This run uses the IHP SG13G2 PDK with a modified .lib file. The gates' delay, capacitance and power values were changed, so the results differ from those of the original IHP SG13G2. The other PDK files (.lef, .gds, wire RC) are unchanged.

File: src/rtl/protocore_pkg.sv
// Shared constants and state encoding for the protocore fetch/decode pair.
// Widths here match the 8-bit immediate and 24-bit instruction word.
package protocore_pkg;

  localparam int INSTR_WIDTH = 24;
  localparam int PC_WIDTH    = 8;
  localparam logic [3:0] OPC_HALT = 4'hF;

  typedef enum logic [1:0] {
    STOPPED = 2'b00,
    RUNNING = 2'b01,
    STEP    = 2'b10,
    HALTED  = 2'b11
  } fetch_state_e;

endpackage

File: src/rtl/sat_counter.sv
// Up-counter that sticks at all-ones instead of wrapping; synchronous clear.
module sat_counter #(
  parameter int WIDTH = 16
) (
  input  logic             clk,
  input  logic             clr,
  input  logic             en,
  output logic [WIDTH-1:0] count
);

  logic [WIDTH-1:0] count_q;
  logic [WIDTH-1:0] count_d;

  always_comb begin
    count_d = count_q;
    if (en && (count_q != {WIDTH{1'b1}})) begin
      count_d = count_q + 1'b1;
    end
  end

  always_ff @(posedge clk) begin
    if (clr) begin
      count_q <= '0;
    end else begin
      count_q <= count_d;
    end
  end

  assign count = count_q;

endmodule

File: src/rtl/instruction_fetch.sv
// PC / fetch stage with run-step-halt control and a retired-instruction counter.
// imem_addr is the combinational next PC; memory returns mem[pc] one cycle later.
module instruction_fetch
  import protocore_pkg::*;
#(
  parameter int PC_WIDTH    = protocore_pkg::PC_WIDTH,
  parameter int INSTR_WIDTH = protocore_pkg::INSTR_WIDTH,
  parameter int RESET_PC    = 0,
  parameter int CNT_WIDTH   = 16
) (
  input  logic                   clk,
  input  logic                   rst,
  input  logic                   run,
  input  logic                   step,
  output logic [PC_WIDTH-1:0]    imem_addr,
  input  logic [INSTR_WIDTH-1:0] imem_data,
  output logic [INSTR_WIDTH-1:0] instruction,
  output logic                   instr_valid,
  output logic [PC_WIDTH-1:0]    pc,
  input  logic                   pc_overwrite,
  input  logic [PC_WIDTH-1:0]    target,
  input  logic                   halt,
  output logic                   halted,
  output logic [CNT_WIDTH-1:0]   instr_count
);

  localparam logic [PC_WIDTH-1:0] RESET_PC_V = PC_WIDTH'(RESET_PC);

  fetch_state_e          state_q;
  fetch_state_e          state_d;
  logic [PC_WIDTH-1:0]   pc_q;
  logic [PC_WIDTH-1:0]   pc_d;
  logic                  valid_w;

  assign valid_w = (state_q == RUNNING) || (state_q == STEP);

  always_comb begin
    state_d = state_q;
    if (valid_w && halt) begin
      state_d = HALTED;
    end else begin
      case (state_q)
        STOPPED: begin
          if (run) begin
            state_d = RUNNING;
          end else if (step) begin
            state_d = STEP;
          end
        end
        RUNNING: begin
          if (!run) begin
            state_d = STOPPED;
          end
        end
        STEP:    state_d = STOPPED;
        HALTED:  state_d = HALTED;
        default: state_d = STOPPED;
      endcase
    end
  end

  always_ff @(posedge clk) begin
    if (rst) begin
      state_q <= STOPPED;
    end else begin
      state_q <= state_d;
    end
  end

  // Redirect and halt inputs only matter while a live instruction is on the bus.
  always_comb begin
    pc_d = pc_q + 1'b1;
    if (rst) begin
      pc_d = RESET_PC_V;
    end else if (!valid_w) begin
      pc_d = pc_q;
    end else if (halt) begin
      pc_d = pc_q;
    end else if (pc_overwrite) begin
      pc_d = target;
    end
  end

  always_ff @(posedge clk) begin
    if (rst) begin
      pc_q <= RESET_PC_V;
    end else begin
      pc_q <= pc_d;
    end
  end

  sat_counter #(
    .WIDTH (CNT_WIDTH)
  ) u_instr_count (
    .clk   (clk),
    .clr   (rst),
    .en    (valid_w),
    .count (instr_count)
  );

  assign imem_addr   = pc_d;
  assign pc          = pc_q;
  assign instr_valid = valid_w;
  assign instruction = valid_w ? imem_data : '0;
  assign halted      = (state_q == HALTED);

endmodule

File: config.mk
export PLATFORM = ihp-sg13g2
export DESIGN_NAME = instruction_fetch
export DESIGN_NICKNAME = d
export VERILOG_FILES = /design/src/rtl/protocore_pkg.sv /design/src/rtl/sat_counter.sv /design/src/rtl/instruction_fetch.sv
export SDC_FILE = /design/constraint.sdc
export NUM_CORES = 1
export LEC_CHECK = 0
export BUFFER_PORTS_ARGS = -buffer_cell sg13g2_buf_4
export CORE_AREA = 17 17 119 122
export CTS_CLUSTER_DIAMETER = 50
export CTS_CLUSTER_SIZE = 7
export DETAILED_ROUTE_END_ITERATION = 8
export DIE_AREA = 0 0 136 139
export LIB_FILES = /design/modified/sg13g2_stdcell_typ_1p20V_25C.lib
export PLACE_DENSITY_LB_ADDON = 0.1
export SLEW_MARGIN = 20
export SYNTH_ARGS = -nofsm -noshare
export SYNTH_HDL_FRONTEND = slang
export SYNTH_SLANG_ARGS = --single-unit
File: constraint.sdc
create_clock -name clk -period 1.9 [get_ports clk]
set_input_delay 0.19 -clock clk [delete_from_list [all_inputs] [get_ports clk]]
set_output_delay 0.19 -clock clk [all_outputs]
set_load 0.005 [all_outputs]
File: ihp-sg13g2_excerpts/config.mk
# Excerpt of ihp-sg13g2/config.mk
# A value set with ?= is a default, which the design's own settings replace.
export DONT_USE_CELLS += \
sg13g2_lgcp_1 \
sg13g2_sighold \
sg13g2_slgcp_1 \
sg13g2_dfrbp_2
export IO_PLACER_V ?= Metal2
export IO_PLACER_H ?= Metal3
export MIN_ROUTING_LAYER    ?= Metal2
export MAX_ROUTING_LAYER    ?= Metal5
File: ihp-sg13g2_excerpts/tech.lef
# Excerpt of ihp-sg13g2/lef/sg13g2_tech.lef
LAYER Metal1
  TYPE ROUTING ;
  DIRECTION HORIZONTAL ;
  PITCH 0.42 ;
  WIDTH 0.16 ;
END Metal1
LAYER Metal2
  TYPE ROUTING ;
  DIRECTION VERTICAL ;
  PITCH 0.48 ;
  WIDTH 0.20 ;
END Metal2
LAYER Metal3
  TYPE ROUTING ;
  DIRECTION HORIZONTAL ;
  PITCH 0.42 ;
  WIDTH 0.20 ;
END Metal3
LAYER Metal4
  TYPE ROUTING ;
  DIRECTION VERTICAL ;
  PITCH 0.48 ;
  WIDTH 0.20 ;
END Metal4
LAYER Metal5
  TYPE ROUTING ;
  DIRECTION HORIZONTAL ;
  PITCH 0.42 ;
  WIDTH 0.20 ;
END Metal5
# Excerpt of ihp-sg13g2/lef/sg13g2_stdcell.lef
SITE CoreSite
  CLASS CORE ;
  SIZE 0.48 BY 3.78 ;
END CoreSite
File: ihp-sg13g2_excerpts/setRC.tcl
# Excerpt of ihp-sg13g2/setRC.tcl
# kohm/um and pF/um, for estimates until the routed wires are extracted.
set_layer_rc -layer Metal2 -resistance 2.53519E-03 -capacitance 1.69121E-04
set_layer_rc -layer Metal3 -resistance 1.54329E-03 -capacitance 1.82832E-04
set_layer_rc -layer Metal4 -resistance 6.31424E-04 -capacitance 1.66454E-04
set_layer_rc -layer Metal5 -resistance 6.84051E-04 -capacitance 8.57431E-05
set_wire_rc -signal -resistance 2.07259E-03 -capacitance 1.73072E-04
set_wire_rc -clock -resistance 2.48603E-03 -capacitance 1.44812E-04
File: ihp-sg13g2_excerpts/modified/cells.lib
/* Modified .lib (not the original IHP SG13G2 values) */
/* An excerpt, not the whole library; the values are the modified ones that the flow read. Cells:
   for some kinds of gate, the type with the most instances after synthesis of the first run. Some
   cells of the worst setup path after layout of the first run are included. Some of that path's
   arcs have their delay table, with only the index points near the path's slews and loads. Of an
   arc's conditions, only those that set its delay on the path are kept. Further tables are
   examples, with their first few index points only. Everything else is left out. */
/* /design/modified/sg13g2_stdcell_typ_1p20V_25C.lib (modified) */
library (sg13g2_stdcell_typ_1p20V_25C) {
  delay_model : table_lookup;
  capacitive_load_unit (1,pf);
  leakage_power_unit : "1pW";
  time_unit : "1ns";
  voltage_unit : "1V";
  nom_voltage : 1.2;
  power_lut_template (POWER_7x7ds1) {
    variable_1 : input_transition_time;
    variable_2 : total_output_net_capacitance;
  }
  lu_table_template (TIMING_DELAY_7x7ds1) {
    variable_1 : input_net_transition;
    variable_2 : total_output_net_capacitance;
  }
  power_lut_template (passive_POWER_7x1ds1) {
    variable_1 : input_transition_time;
  }
  cell (sg13g2_a21oi_1) {
    area : 9.072;
    cell_leakage_power : 58.3833;
    pin (Y) {
      direction : "output";
      function : "!((A1*A2)+B1)";
      internal_power () {
        related_pin : "B1";
        rise_power (POWER_7x7ds1) {
          index_1 ("0.0186, 0.0966, 0.174");
          index_2 ("0.001, 0.0234, 0.039");
          values ( \
            "0.00306464, 0.00367611, 0.0036197", \
            "0.00298341, 0.00333601, 0.00340165", \
            "0.00319386, 0.0032314, 0.00331272" \
          );
        }
      }
    }
    pin (A1) {
      direction : "input";
      capacitance : 0.0030742;
    }
    pin (A2) {
      direction : "input";
      capacitance : 0.00311048;
    }
    pin (B1) {
      direction : "input";
      capacitance : 0.00293586;
    }
  }
  cell (sg13g2_a21oi_2) {
    area : 14.5152;
    pin (Y) {
      direction : "output";
      function : "!((A1*A2)+B1)";
      timing () {
        related_pin : "A1";
        timing_sense : negative_unate;
        timing_type : combinational;
        cell_rise (TIMING_DELAY_7x7ds1) {
          index_1 ("0.0186, 0.0966, 0.174");
          index_2 ("0.001, 0.0468, 0.078");
          values ( \
            "0.0725716, 0.303484, 0.457303", \
            "0.114406, 0.358518, 0.51312", \
            "0.136407, 0.404636, 0.561182" \
          );
        }
      }
    }
    pin (A1) {
      direction : "input";
      capacitance : 0.0059293;
    }
    pin (A2) {
      direction : "input";
      capacitance : 0.00620189;
    }
    pin (B1) {
      direction : "input";
      capacitance : 0.00575291;
    }
  }
  cell (sg13g2_and2_1) {
    area : 9.072;
    cell_leakage_power : 59.1723;
    pin (X) {
      direction : "output";
      function : "(A*B)";
      timing () {
        related_pin : "A";
        timing_sense : positive_unate;
        timing_type : combinational;
        cell_rise (TIMING_DELAY_7x7ds1) {
          index_1 ("0.0186, 0.0966, 0.174");
          index_2 ("0.001, 0.0234, 0.039");
          values ( \
            "0.108065, 0.220184, 0.29142", \
            "0.160534, 0.274239, 0.345351", \
            "0.194966, 0.310018, 0.381498" \
          );
        }
      }
      internal_power () {
        related_pin : "B";
        rise_power (POWER_7x7ds1) {
          index_1 ("0.0186, 0.0966");
          index_2 ("0.001, 0.0234");
          values ( \
            "0.00794628, 0.00835555", \
            "0.00769558, 0.00806195" \
          );
        }
      }
    }
    pin (A) {
      direction : "input";
      capacitance : 0.00256799;
    }
    pin (B) {
      direction : "input";
      capacitance : 0.00256148;
    }
  }
  cell (sg13g2_buf_1) {
    area : 7.2576;
    cell_leakage_power : 52.9522;
    pin (X) {
      direction : "output";
      function : "A";
    }
    pin (A) {
      direction : "input";
      capacitance : 0.00258026;
    }
  }
  cell (sg13g2_buf_8) {
    area : 23.5872;
    pin (X) {
      direction : "output";
      function : "A";
      timing () {
        related_pin : "A";
        timing_sense : positive_unate;
        timing_type : combinational;
        cell_rise (TIMING_DELAY_7x7ds1) {
          index_1 ("0.0966, 0.174, 0.3294, 0.6408");
          index_2 ("0.001, 0.1872");
          values ( \
            "0.165811, 0.29682", \
            "0.209349, 0.343833", \
            "0.272304, 0.414688", \
            "0.359105, 0.518403" \
          );
        }
      }
    }
    pin (A) {
      direction : "input";
      capacitance : 0.00976499;
    }
  }
  cell (sg13g2_dfrbpq_1) {
    area : 48.9888;
    cell_leakage_power : 398.202;
    pin (Q) {
      direction : "output";
      function : "IQ";
    }
    pin (CLK) {
      direction : "input";
      capacitance : 0.00279738;
      internal_power () {
        rise_power (passive_POWER_7x1ds1) {
          index_1 ("0.0186, 0.0966, 0.174");
          values ( \
            "0.0106049, 0.0102341, 0.0102594" \
          );
        }
      }
    }
    pin (D) {
      direction : "input";
      capacitance : 0.00143382;
    }
    pin (RESET_B) {
      direction : "input";
      capacitance : 0.00513753;
    }
    ff (IQ,IQN) {
      clear : "RESET_B'";
      clocked_on : "CLK";
      next_state : "D";
    }
  }
  cell (sg13g2_dfrbpq_2) {
    area : 50.8032;
    pin (Q) {
      direction : "output";
      function : "IQ";
      timing () {
        related_pin : "CLK";
        timing_sense : non_unate;
        timing_type : rising_edge;
        cell_fall (TIMING_DELAY_7x7ds1) {
          index_1 ("0.0186, 0.0966");
          index_2 ("0.001, 0.0468, 0.078");
          values ( \
            "0.223507, 0.307086, 0.354066", \
            "0.27386, 0.357343, 0.404373" \
          );
        }
      }
    }
    pin (CLK) {
      direction : "input";
      capacitance : 0.00280685;
    }
    pin (D) {
      direction : "input";
      capacitance : 0.00143751;
    }
    pin (RESET_B) {
      direction : "input";
      capacitance : 0.00518203;
    }
    ff (IQ,IQN) {
      clear : "RESET_B'";
      clocked_on : "CLK";
      next_state : "D";
    }
  }
  cell (sg13g2_inv_1) {
    area : 5.4432;
    cell_leakage_power : 47.2524;
    pin (Y) {
      direction : "output";
      function : "!(A)";
      timing () {
        related_pin : "A";
        timing_sense : negative_unate;
        timing_type : combinational;
        cell_rise (TIMING_DELAY_7x7ds1) {
          index_1 ("0.0186, 0.0966, 0.174");
          index_2 ("0.001, 0.0234");
          values ( \
            "0.0347543, 0.143476", \
            "0.0673184, 0.215271", \
            "0.0835862, 0.272141" \
          );
        }
      }
    }
    pin (A) {
      direction : "input";
      capacitance : 0.00321154;
    }
  }
  cell (sg13g2_mux2_1) {
    area : 18.144;
    cell_leakage_power : 140.413;
    pin (X) {
      direction : "output";
      function : "(!S*A0)+(S*A1)";
      timing () {
        related_pin : "A0";
        timing_sense : positive_unate;
        timing_type : combinational;
        cell_fall (TIMING_DELAY_7x7ds1) {
          index_1 ("0.0186, 0.0966, 0.174");
          index_2 ("0.001, 0.0234");
          values ( \
            "0.165215, 0.291747", \
            "0.218931, 0.347317", \
            "0.259626, 0.391867" \
          );
        }
      }
    }
    pin (A0) {
      direction : "input";
      capacitance : 0.00289177;
    }
    pin (A1) {
      direction : "input";
      capacitance : 0.00299999;
    }
    pin (S) {
      direction : "input";
      capacitance : 0.00525232;
    }
  }
  cell (sg13g2_nand4_1) {
    area : 10.8864;
    cell_leakage_power : 70.5103;
    pin (Y) {
      direction : "output";
      function : "!(A*B*C*D)";
      timing () {
        related_pin : "A";
        timing_sense : negative_unate;
        timing_type : combinational;
        cell_rise (TIMING_DELAY_7x7ds1) {
          index_1 ("0.0186, 0.0966, 0.174");
          index_2 ("0.001, 0.0234, 0.039");
          values ( \
            "0.0490579, 0.163354, 0.24118", \
            "0.0945455, 0.241196, 0.321372", \
            "0.117129, 0.303271, 0.392389" \
          );
        }
      }
    }
    pin (A) {
      direction : "input";
      capacitance : 0.00353137;
    }
    pin (B) {
      direction : "input";
      capacitance : 0.00370272;
    }
    pin (C) {
      direction : "input";
      capacitance : 0.00372576;
    }
    pin (D) {
      direction : "input";
      capacitance : 0.00368919;
    }
  }
  cell (sg13g2_nor2_1) {
    area : 7.2576;
    cell_leakage_power : 30.6817;
    pin (Y) {
      direction : "output";
      function : "!(A+B)";
      timing () {
        related_pin : "A";
        timing_sense : negative_unate;
        timing_type : combinational;
        cell_rise (TIMING_DELAY_7x7ds1) {
          index_1 ("0.0186, 0.0966, 0.174");
          index_2 ("0.001, 0.0234");
          values ( \
            "0.0679556, 0.280126", \
            "0.106289, 0.330545", \
            "0.127118, 0.374538" \
          );
        }
      }
    }
    pin (A) {
      direction : "input";
      capacitance : 0.00349678;
    }
    pin (B) {
      direction : "input";
      capacitance : 0.00335692;
    }
  }
  cell (sg13g2_o21ai_1) {
    area : 9.072;
    cell_leakage_power : 70.9184;
    pin (Y) {
      direction : "output";
      function : "!((A1+A2)*B1)";
      timing () {
        related_pin : "A1";
        timing_sense : negative_unate;
        timing_type : combinational;
        cell_rise (TIMING_DELAY_7x7ds1) {
          index_1 ("0.0186, 0.0966, 0.174");
          index_2 ("0.001, 0.0234");
          values ( \
            "0.0775361, 0.259407", \
            "0.110604, 0.296997", \
            "0.132105, 0.329167" \
          );
        }
      }
    }
    pin (A1) {
      direction : "input";
      capacitance : 0.0034727;
    }
    pin (A2) {
      direction : "input";
      capacitance : 0.00344082;
    }
    pin (B1) {
      direction : "input";
      capacitance : 0.00330592;
    }
  }
  cell (sg13g2_or4_1) {
    area : 14.5152;
    cell_leakage_power : 60.8134;
    pin (X) {
      direction : "output";
      function : "(A+B+C+D)";
      timing () {
        related_pin : "D";
        timing_sense : positive_unate;
        timing_type : combinational;
        cell_fall (TIMING_DELAY_7x7ds1) {
          index_1 ("0.0966, 0.174, 0.3294");
          index_2 ("0.001, 0.0234");
          values ( \
            "0.229875, 0.35004", \
            "0.262956, 0.383672", \
            "0.315698, 0.438583" \
          );
        }
      }
    }
    pin (A) {
      direction : "input";
      capacitance : 0.00261373;
    }
    pin (B) {
      direction : "input";
      capacitance : 0.00252212;
    }
    pin (C) {
      direction : "input";
      capacitance : 0.00248903;
    }
    pin (D) {
      direction : "input";
      capacitance : 0.00240611;
    }
  }
  cell (sg13g2_tiehi) {
    area : 7.2576;
    cell_leakage_power : 44.7109;
    pin (L_HI) {
      direction : "output";
      function : "1";
    }
  }
  cell (sg13g2_xnor2_1) {
    area : 14.5152;
    cell_leakage_power : 75.9591;
    pin (Y) {
      direction : "output";
      function : "!(A^B)";
      timing () {
        related_pin : "A";
        timing_sense : positive_unate;
        timing_type : combinational;
        when : "B";
        cell_fall (TIMING_DELAY_7x7ds1) {
          index_1 ("0.0186, 0.0966");
          index_2 ("0.0234, 0.039");
          values ( \
            "0.194822, 0.269383", \
            "0.236285, 0.311019" \
          );
        }
      }
    }
    pin (A) {
      direction : "input";
      capacitance : 0.00736454;
    }
    pin (B) {
      direction : "input";
      capacitance : 0.00666569;
    }
  }
}
(results with the modified .lib)
# --- Use of the excerpt's cells after synthesis of the first run ---
synth_cell_usage:
  columns: ["cell_type", "count", "total_area_um2"]
  rows:
  - ["and2_1", 31, 281.2]
  - ["a21oi_1", 29, 263.1]
  - ["dfrbpq_1", 26, 1273.7]
  - ["o21ai_1", 18, 163.3]
  - ["nor2_1", 15, 108.9]
  - ["nand4_1", 8, 87.1]
  - ["buf_1", 8, 58.1]
  - ["inv_1", 7, 38.1]
  - ["mux2_1", 4, 72.6]
  - ["or4_1", 2, 29.0]
  - ["xnor2_1", 1, 14.5]
  - ["tiehi", 1, 7.3]
  - ["types not in the excerpt (15)", 62, 640.3]
  - ["total", 212, 3037.1]

# --- Slew, load and delay along the final worst setup path of the first run ---
# Extracted parasitics: loads include the wires, and delays are computed at the effective capacitance, not at the whole load.
layout_launch:
  kind: "register to output"
  launch_clk_at_ns: 0.3881
layout_arcs:
  columns: ["cell_type", "arc", "edge_in_out", "input_wire_delay_ns", "in_slew_ns", "load_cap_pF", "cell_delay_ns", "t_out_ns"]
  rows:
  - ["dfrbpq_2", "CLK -> Q", "rise -> fall", 0.0000, 0.0926, 0.0130, 0.2931, 0.6812]
  - ["xnor2_1", "A -> Y", "fall -> fall", 0.0001, 0.0443, 0.0293, 0.2365, 0.9177]
  - ["buf_2", "A -> X", "fall -> fall", 0.0003, 0.2119, 0.0258, 0.2920, 1.2100]
  - ["or4_1", "D -> X", "fall -> fall", 0.0003, 0.0997, 0.0046, 0.2505, 1.4609]
  - ["mux2_1", "A0 -> X", "fall -> fall", 0.0000, 0.0639, 0.0110, 0.2535, 1.7144]
  - ["a21oi_2", "A1 -> Y", "fall -> rise", 0.0002, 0.0990, 0.0122, 0.1748, 1.8894]
  - ["buf_8", "A -> X", "rise -> rise", 0.0001, 0.1752, 0.0071, 0.2142, 2.1038]
layout_capture:
  t_arrival_ns: 2.1038
  required_ns: 1.7100
  path_slack_ns: -0.3938

(results with the modified .lib)
==> results.toml, run 1 <==
[floorplan]
rows = 27
tap_cells = 0
coreArea_um2 = 10300
die_w_um = 136
die_area_um2 = 18900
io-pin-count = 96
floorplan.initialDensity = 0.294
die_y_um = 139

[power]
power_frac_comb = 0.399
total_power_mw = 1.78
power-per-cell-area_nw_per_um2 = 308
p_leak_nw = 240
max-vdd-ir-drop_v = 0.00305
power_switching_uw = 329
p_seq_frac = 0.419
switching_share = 0.185
internal-power_mw = 1.45
p_clk_frac = 0.182

[sta]
fmax_ghz = 0.436
rsz0062_at_grt = "yes"
drv_fanout = 0
maxSlewViolCount = 0
finalSetupTns_ns = -9.62
post-route-min-period_ns = 2.29
relSlewSlack = 0.842
hold_slack_ns = 0.126
fin_crit_sh = 1.21
finalHoldViolCount = 0
worstMarginPinSlew_ns = 0.396
final.setup.worst_slack_ns = -0.394
skew_ns = 0.0135
final-setup-viol-count = 44

[critical_path]
crit_fanout = 5
r2r-start = "state_q[1]$_SDFFE_PP0P_"
crit_type = "flop to output pin"
critPathLaunchType = "flop"
cp-startpoint = "state_q[1]$_SDFFE_PP0P_"
end_kind = "output pin"
r2r_slack_ns = -0.26
r2r-end = "u_instr_count.count[11]$_SDFFE_PP0P_"
arrival_ns = 2.10
critPathCapture = "imem_addr[6]"
crit_required_ns = 1.71
reg2reg_depth = 8

[logic_synthesis]
netlist_area_um2 = 3040
yosys_warnings = 1
yosysSeqAreaShare = 0.419
ys_ff_latch = 26
synth.distinct_cells = 27
syn_inst = 212
syn-mean-instance-area_um2 = 14.3

[placed_design]
io_buffers = 95
gp_congestion = 0.478
placed_cells = 381
dp_slack_ns = -0.0943
post_dp_cell_area_um2 = 4980
dpl.hpwl_mm = 7.26

[clock_network]
htree_levels = 2
insertion_delay_ns = 0.39
ctsHoldBuffers = 0
cts.sinks = 26
root_buffer = "buf_4"
numCtsBuffers = 5
cts_tree = "done"
cts.clk_slew.worst_paths_ns = 0.09
cts_buffer_depth = 2

[run]
max-cap-violations = 0

[drt]
drt_iter0_drc = 117
drc = 0
viasPerCell = 5.16
ant_nets = 0
drt-total-wl_mm = 8.92
vias = 2101
drtPass1Iterations = 4
post_drt_wl_per_cell_um = 21.9

[final_layout]
fill_cells = 568
nets = 444
antenna_cells = 0
synthToLayoutAreaGrowth_pct = 90.1
final_cells = 407
stdcell_area_um2 = 5770
layout-drive-gt1-share = 0.388
final_util = 0.559

[run_status]
violations = "negative setup slack"
status = "finished, violations left"

[grt]
grt_usage = 0.0614
antenna_found_initial = 0
first_global_vias = 2123
grt_pass1_wl_mm = 13.4
grt_max_degree = 9
grt-ovfl-total = 0

[worst_hold_path]
holdCritPathClass = "input pin to flop"
==> power by group through the flow <==
stage | combinational (mW) | clock (mW) | sequential, mW
CTS | 0.619 | 0.332 | 0.743
finish | 0.709 | 0.323 | 0.744
floorplan | 0.130 | 0 | 0.767
global placement | 0.433 | 0 | 0.760
global route | 0.745 | 0.354 | 0.744
detailed placement | 0.439 | 0 | 0.761
==> critical path, cell delays in order, from the launching register on <==
cell	delay [ns]
dfrbpq_2	0.29
xnor2_1	0.24
buf_2	0.29
or4_1	0.25
mux2_1	0.25
a21oi_2	0.17
buf_8	0.21
==> area by class of cell <==
class	instances	area (um2)	area share
inverter	8	49.0	0.00849
clock buffer	8	98.0	0.0170
timing repair buffer	170	2390	0.414
tie	26	189	0.0327
sequential	26	1300	0.225
multi-input combinational	169	1750	0.303
==> routing by layer <==
metal	track usage	share of wire	wire length (um)
Metal5	0	0.00011	1
Metal4	0	0.012	109
Metal3	0.101	0.47	4160
Metal2	0.149	0.52	4650
==> cells in the final DEF (no fill, tap or decap), types with 6 or more instances in the layout <==
master,count
a21oi_1,22
a21oi_2,7
and2_1,31
buf_1,54
buf_16,8
buf_2,8
buf_4,98
buf_8,10
dfrbpq_1,12
dfrbpq_2,14
inv_1,7
nand2_1,6
nand3_1,7
nand4_1,8
nor2_1,14
nor3_1,8
o21ai_1,18
tiehi,26
==> state kept, by name, indices dropped and copies added (netlist names) <==
name	count
u_instr_count.count	16
pc	8
state_q	2
==> worst min-delay path by stage <==
stage / from / slack, ns / end / cells after the start
after detailed placement: u_instr_count.count[9]$_SDFFE_PP0P_ / 0.50 / u_instr_count.count[9]$_SDFFE_PP0P_ / 2
final: rst / 0.13 / u_instr_count.count[3]$_SDFFE_PP0P_ / 2
after CTS: rst / 0.11 / u_instr_count.count[2]$_SDFFE_PP0P_ / 2
after global routing: rst / 0.10 / u_instr_count.count[3]$_SDFFE_PP0P_ / 2
after global placement: u_instr_count.count[9]$_SDFFE_PP0P_ / 0.51 / u_instr_count.count[9]$_SDFFE_PP0P_ / 2
after floorplan: u_instr_count.count[6]$_SDFFE_PP0P_ / 0.42 / u_instr_count.count[6]$_SDFFE_PP0P_ / 1
==> synthesized netlist by cell type <==
library cell,n,area (um2)
nand3_1,7,63.5
and3_1,3,38.1
nand2_1,6,43.5
nor3_1,13,118
inv_1,7,38.1
nand3b_1,2,25.4
or4_1,2,29.0
a22oi_1,5,54.2
nor4_1,4,43.5
nand4_1,8,87.1
nor4_2,1,21.8
nor2_1,15,109
and2_1,31,281
o21ai_1,18,163
a21o_1,1,12.7
and4_1,6,87.1
a21oi_1,29,263
nor2b_1,7,63.5
inv_4,1,10.9
mux2_1,4,72.6
dfrbpq_1,26,1270
xnor2_1,1,14.5
tiehi,1,7.26
or2_1,2,18.1
buf_1,8,58.1
or3_1,1,12.7
nand2b_1,3,27.2
==> what timing repair did <==
item	CTS	global route
pin swaps	26	26
setup buffers	18	8
endpoints found under the setup margin	46	52
resized for setup	42	25
==> cells by family after synthesis <==
group / count (synthesis) / share of synthesized area
AO/OA/AOI/OAI: 53 / 0.162
XOR/XNOR: 1 / 0.00478
buffers and inverters: 16 / 0.0352
flip-flops: 26 / 0.419
multiplexers: 4 / 0.0239
other: 1 / 0.00239
AND/OR/NAND/NOR: 111 / 0.352
No activity file was read; power rests on OpenSTA's default activity.
==> inputs of run 2 (changes only) <==
--- a/config.mk
+++ b/config.mk
@@ -6,11 +6,11 @@
 export NUM_CORES = 1
 export LEC_CHECK = 0
 export BUFFER_PORTS_ARGS = -buffer_cell sg13g2_buf_4
-export CORE_AREA = 17 17 119 122
+export CORE_AREA = 17 17 106 109
 export CTS_CLUSTER_DIAMETER = 50
-export CTS_CLUSTER_SIZE = 7
+export CTS_CLUSTER_SIZE = 8
 export DETAILED_ROUTE_END_ITERATION = 8
-export DIE_AREA = 0 0 136 139
+export DIE_AREA = 0 0 123 126
 export LIB_FILES = /design/modified/sg13g2_stdcell_typ_1p20V_25C.lib
 export PLACE_DENSITY_LB_ADDON = 0.1
 export SLEW_MARGIN = 20
(results with the modified .lib)
==> run 2 against run 1 <==
  * The flow still finishes with violations (negative setup slack)
  * Clock skew down 0.010 ns
  * Design area down 6.3%
  * Worst setup slack worse by 0.019 ns
  * Count of clock-buffer cells in the layout unchanged
  * Register-to-register slack worse by 0.05 ns
  * Hold slack better by 0.12 ns
  * Utilization up 15 points
  * Clock power about the same
  * Sequential share of layout area up 1.3 points
  * Largest cell class unchanged
==> results.toml, run 2 (synthesis results as in run 1) <==
[run_status]
status = "finished, violations left"
violations = "negative setup slack"

[drt]
drt-total-wl_mm = 8.67
drc = 0
drt_iter0_drc = 52
post_drt_wl_per_cell_um = 21.3
drtPass1Iterations = 4
vias = 2055
ant_nets = 0
viasPerCell = 5.05

[critical_path]
crit_family = "buffers and inverters"
r2r_slack_ns = -0.31
end_kind = "output pin"
critPathLaunchType = "flop"
crit_fanout = 5
cp_cell_sequence = "xnor2_1 > buf_2 > or4_1 > mux2_1 > a21oi_2 > buf_8"
path_buf_inv = 2
critPathSlowestCell = "dfrbpq_2"
r2r-start = "state_q[1]$_SDFFE_PP0P_"
max_stage_delay_ns = 0.29
arrival_ns = 2.12
cp-startpoint = "state_q[1]$_SDFFE_PP0P_"
r2r-end = "u_instr_count.count[11]$_SDFFE_PP0P_"
crit_required_ns = 1.71
reg2reg_depth = 8
crit_type = "flop to output pin"

[sta]
skew_ns = 0.00304
final-setup-viol-count = 41
relSlewSlack = 0.859
fin_crit_sh = 1.22
worstMarginPinSlew_ns = 0.355
rsz0062_at_grt = "yes"
fmax_ghz = 0.432
finalHoldViolCount = 0
drv_fanout = 0
final.setup.worst_slack_ns = -0.413
post-route-min-period_ns = 2.31
maxSlewViolCount = 0

[grt]
antenna_found_initial = 0
grt_usage = 0.0766
grt_pass1_wl_mm = 13.7
grt_max_degree = 9
first_global_vias = 2119
grt-ovfl-total = 0

[floorplan]
floorplan.initialDensity = 0.396
die_w_um = 123
die_y_um = 126
die_area_um2 = 15500
rows = 23
coreArea_um2 = 7680
tap_cells = 0
io-pin-count = 96

[run]
max-cap-violations = 0

[clock_network]
cts_buffer_depth = 2
insertion_delay_ns = 0.39
cts.sinks = 26
cts.clk_slew.worst_paths_ns = 0.09
ctsHoldBuffers = 0
numCtsBuffers = 5
root_buffer = "buf_4"
htree_levels = 2
cts_tree = "done"

[final_layout]
final_cells = 407
synthToLayoutAreaGrowth_pct = 78.1
layout-drive-gt1-share = 0.339
fill_cells = 386
nets = 444
antenna_cells = 0
largest_reg_flops = 16
final_util = 0.704
final_cell_mix = "101 x buf_4, 60 x buf_1, 31 x and2_1"
final_common_cell = "buf_4"

[worst_hold_path]
holdCritPathClass = "input pin to flop"
min_path_cells = 3
min_to = "state_q[0]$_SDFFE_PP0P_"
hp-start = "run"

[placed_design]
dp_slack_ns = -0.100
placed_cells = 388
dpl.hpwl_mm = 7.14
io_buffers = 95
gp_congestion = 0.574

[power]
max-vdd-ir-drop_v = 0.00464
power-per-cell-area_nw_per_um2 = 293
p_leak_nw = 123
[run 2: power by group]
part / internal, mW / switching [mW] / total [mW]
logic: 0.353 / 0.164 / 0.517
registers: 0.729 / 0.0136 / 0.742
clock network: 0.195 / 0.131 / 0.325
total: 1.28 / 0.308 / 1.58
[run 2: worst max path at each step]
| stage | endpoint | slack, ns | depth (start not counted) |
|---|---|---|---|
| after global routing | imem_addr[2] | -0.56 | 7 |
| final | imem_addr[6] | -0.41 | 6 |
| after CTS | imem_addr[2] | -0.42 | 6 |
| after floorplan | u_instr_count.count[11]$_SDFFE_PP0P_ | -0.1 | 5 |
| after detailed placement | u_instr_count.count[7]$_SDFFE_PP0P_ | -0.10 | 6 |
| after global placement | instruction[20] | -0.01 | 6 |
[run 2: per-stage QoR]
step           total power [mW]  area [um2]  setup TNS (ns)  hold WS (ns)
6_report                   1.58        5410           -9.26         0.248
5_1_grt                    1.64        5410          -17.36         0.242
4_1_cts                    1.57        5290          -10.71         0.240
3_5_place_dp               1.21        5030          -0.619         0.506
3_3_place_gp               1.20        5030         -0.0918         0.501
2_1_floorplan             0.896        3230          -0.189         0.419
[run 2: repair_timing]
action / in CTS / in global routing
endpoints found under the hold margin: 0 / 0
pin swaps: 8 / 10
endpoints found under the setup margin: 39 / 53
setup buffers: 8 / 4
resized for setup: 19 / 12
[run 2: final cells by class]
type                            instances  area [um2]  area share
Sequential cell                        26        1290       0.238
Timing Repair Buffer                  170        2060       0.381
Multi-Input combinational cell        169        1730       0.319
Tie cell                               26         189      0.0349
Inverter                                8        49.0     0.00906
Clock buffer                            8        98.0      0.0181
[run 2: metal layers]
metal / track usage / routed length, um
Metal5: 0 / 0
Metal4: 0 / 131
Metal3: 0.122 / 3900
Metal2: 0.195 / 4640
[run 2: tightest hold or removal path, delay by kind of cell]
kind / cells / cell delay, ns
and+or+nand+nor: 2 / 0.28
buffers and inverters: 1 / 0.11
==> inputs of run 3 (changes only) <==
--- a/config.mk
+++ b/config.mk
@@ -6,6 +6,7 @@
 export NUM_CORES = 1
 export LEC_CHECK = 0
 export BUFFER_PORTS_ARGS = -buffer_cell sg13g2_buf_4
+export CAP_MARGIN = 20
 export CORE_AREA = 17 17 106 109
 export CTS_CLUSTER_DIAMETER = 50
 export CTS_CLUSTER_SIZE = 8
@@ -16,4 +17,5 @@
 export SLEW_MARGIN = 20
 export SYNTH_ARGS = -nofsm -noshare
 export SYNTH_HDL_FRONTEND = slang
+export SYNTH_HIERARCHICAL = 1
 export SYNTH_SLANG_ARGS = --single-unit
(results with the modified .lib)
==> run 3 against run 2 <==
  * The run still ends with negative setup slack unresolved
  * Non-clock buffer count unchanged
  * Hold slack got worse by 0.064 ns
  * Design area increased by 3.4%
  * Combinational power increased by 16%
  * Clock skew increased by 0.0021 ns
  * Total power increased by 4.1%
  * Count of clock-buffer cells in the layout decreased by 1
  * Register-to-register slack improved by 0.17 ns
  * Largest power group unchanged
==> results.toml, run 3 <==
[logic_synthesis]
yosys.area_share.simple = 0.337
ys_top_cells_by_count = "32 x and2_1, 26 x dfrbpq_1, 22 x a21oi_1"
yosysSeqAreaShare = 0.415
yosys_warnings = 4
synthMuxAreaShare = 0.0295
synth_most_common_cell = "and2_1"
syn-mean-instance-area_um2 = 14.4
synth_comb_area_leader = "simple AND/OR/NAND/NOR gates"
syn_inst = 213
synthXorXnorAreaFrac = 0.00473
ys_top_cells_by_area = "dfrbpq_1 41%, and2_1 9.5%, a21oi_1 6.5%"
ys_ff_latch = 26
dominantRegCellSynth = "dfrbpq_1"
synth.distinct_cells = 31
synth_compound_area_frac = 0.174
netlist_area_um2 = 3070
synth_top_area_frac = 0.415
yosysTopAreaCell = "dfrbpq_1"

[grt]
metal4_usage = 0
grt_max_degree = 9
grt_usage = 0.0811
grtUsagemetal2 = 0.232
first_global_vias = 2162
antenna_found_initial = 0
use_metal3 = 0.110
grt_pass1_wl_mm = 14.2
top_usage_layer = "Metal2"
grt-ovfl-total = 0

[final_layout]
stdcell_area_um2 = 5590
largest_reg_flops = 16
antenna_cells = 0
regArea_um2 = 1280
final_util = 0.728
multi_input_area_um2 = 1800
synthToLayoutAreaGrowth_pct = 82.0
layout-drive-gt1-share = 0.392
final_cell_mix = "100 x buf_4, 55 x buf_1, 30 x and2_1"
fill_cells = 380
nets = 444
final_common_cell = "buf_4"

[sta]
post-route-min-period_ns = 2.29
fin_crit_sh = 1.20
finalSetupTns_ns = -8.40
fmax_ghz = 0.437
finalHoldViolCount = 0
drv_fanout = 0
maxSlewViolCount = 0
skew_ns = 0.00509
rsz0062_at_grt = "yes"
relSlewSlack = 0.834
final.setup.worst_slack_ns = -0.388
worstMarginPinSlew_ns = 0.417
final-setup-viol-count = 42

[drt]
ant_nets = 0
post_drt_wl_per_cell_um = 23.2
drt_iter0_drc = 106
vias = 2179
drtPass1Iterations = 4
viasPerCell = 5.37
drt-total-wl_mm = 9.40
drc = 0

[critical_path]
crit_fanout = 3
max_stage_delay_ns = 0.29
crit_required_ns = 1.71
cp_cell_sequence = "xnor2_1 > buf_4 > buf_1 > or4_1 > mux2_1 > a21oi_2 > buf_4"
arrival_ns = 2.10
crit_type = "flop to output pin"
crit_family = "buffers and inverters"
critPathLaunchType = "flop"
path_buf_inv = 3
critPathSlowestCell = "dfrbpq_2"
end_kind = "output pin"
crit_top_cell = "buf_4"

[floorplan]
tap_cells = 0
die_w_um = 123
die_y_um = 126
coreArea_um2 = 7680
floorplan.initialDensity = 0.400
rows = 23
die_area_um2 = 15500
io-pin-count = 96

[clock_network]
cts_tree = "done"
numCtsBuffers = 5
cts_buffer_depth = 2
cts.sinks = 26
insertion_delay_ns = 0.38
root_buffer = "buf_4"
htree_levels = 2
cts.clk_slew.worst_paths_ns = 0.09

[power]
p_leak_nw = 117
max-vdd-ir-drop_v = 0.00278
total_power_mw = 1.65
power-per-cell-area_nw_per_um2 = 295

[placed_design]
post_dp_cell_area_um2 = 5020
io_buffers = 95
dpl.hpwl_mm = 7.34
dp_slack_ns = -0.0817
gp_congestion = 0.531

[worst_hold_path]
holdCritPathClass = "input pin to flop"

[run_status]
violations = "negative setup slack"
status = "finished, violations left"

[run]
max-cap-violations = 0
[run 3: changes by cell type in the layout (fill, tap and decap cells not counted), moves of 3 or more]
cell     change
buf_2        +3
nor2_1       +3
a21oi_1     -17
o21ai_1      +3
a21oi_2     +10
nor4_1       +3
a21o_1       +4
buf_16       +4
nor3_1      -10
buf_1        -5
[run 3: tightest hold or removal path: cells and delay by family]
kind	cells	cell delay, ns
simple gates	1	0.09
compound gates	1	0.14
buf+inv	1	0.10
[run 3: final cells by class]
type	count	area share
inverter	8	0.00876
timing repair buffer	170	0.389
clock buffer	7	0.0162
tie	26	0.0338
sequential	26	0.229
multi-input combinational	169	0.322
[run 3: logic make-up (layout without fill, tap and decap cells)]
group | count (synthesis) | in the layout
buf+inv | 16 | 185
mux | 5 | 5
xor+xnor | 1 | 1
compound gates | 55 | 55
other cells | 2 | 26
simple gates | 108 | 108
flops | 26 | 26
[run 3: layer usage]
layer / share of wire / wire, um / vias to the layer above
Metal4: 0.037 / 352 / 0
Metal3: 0.38 / 3570 / 79
Metal1: - / - / 1136
Metal2: 0.58 / 5480 / 964
Metal5: 0 / 0 / -
[run 3: power by group]
| part | switching [mW] | internal, mW |
|---|---|---|
| Clock | 0.123 | 0.185 |
| Sequential | 0.0132 | 0.729 |
| Combinational | 0.173 | 0.427 |
| Total | 0.309 | 1.34 |
[run 3: through the flow]
stage | hold slack (ns) | instances
detailed placement | 0.581 | 382
finish | 0.184 | 406
global placement | 0.585 | 382
global route | 0.196 | 406
floorplan | 0.418 | 237
CTS | 0.175 | 405
[run 3: final timing paths]
check | to | slack (ns) | from | cells past startpoint
worst max register to register | u_instr_count/count[6]$_SDFFE_PP0P_ | -0.14 | state_q[0]$_SDFFE_PP0P_ | 7
worst min register to register | pc[4]$_SDFF_PP0_ | 0.67 | pc[4]$_SDFF_PP0_ | 2
worst max-delay path | imem_addr[6] | -0.39 | state_q[0]$_SDFFE_PP0P_ | 7
worst min-delay path | state_q[0]$_SDFFE_PP0P_ | 0.18 | run | 3
[run 3: what timing repair did]
item	4_1_cts	5_1_grt
hold buffers	0	0
setup buffers	16	8
resized for setup	22	31
pin swaps	33	22
setup endpoints to repair	38	52
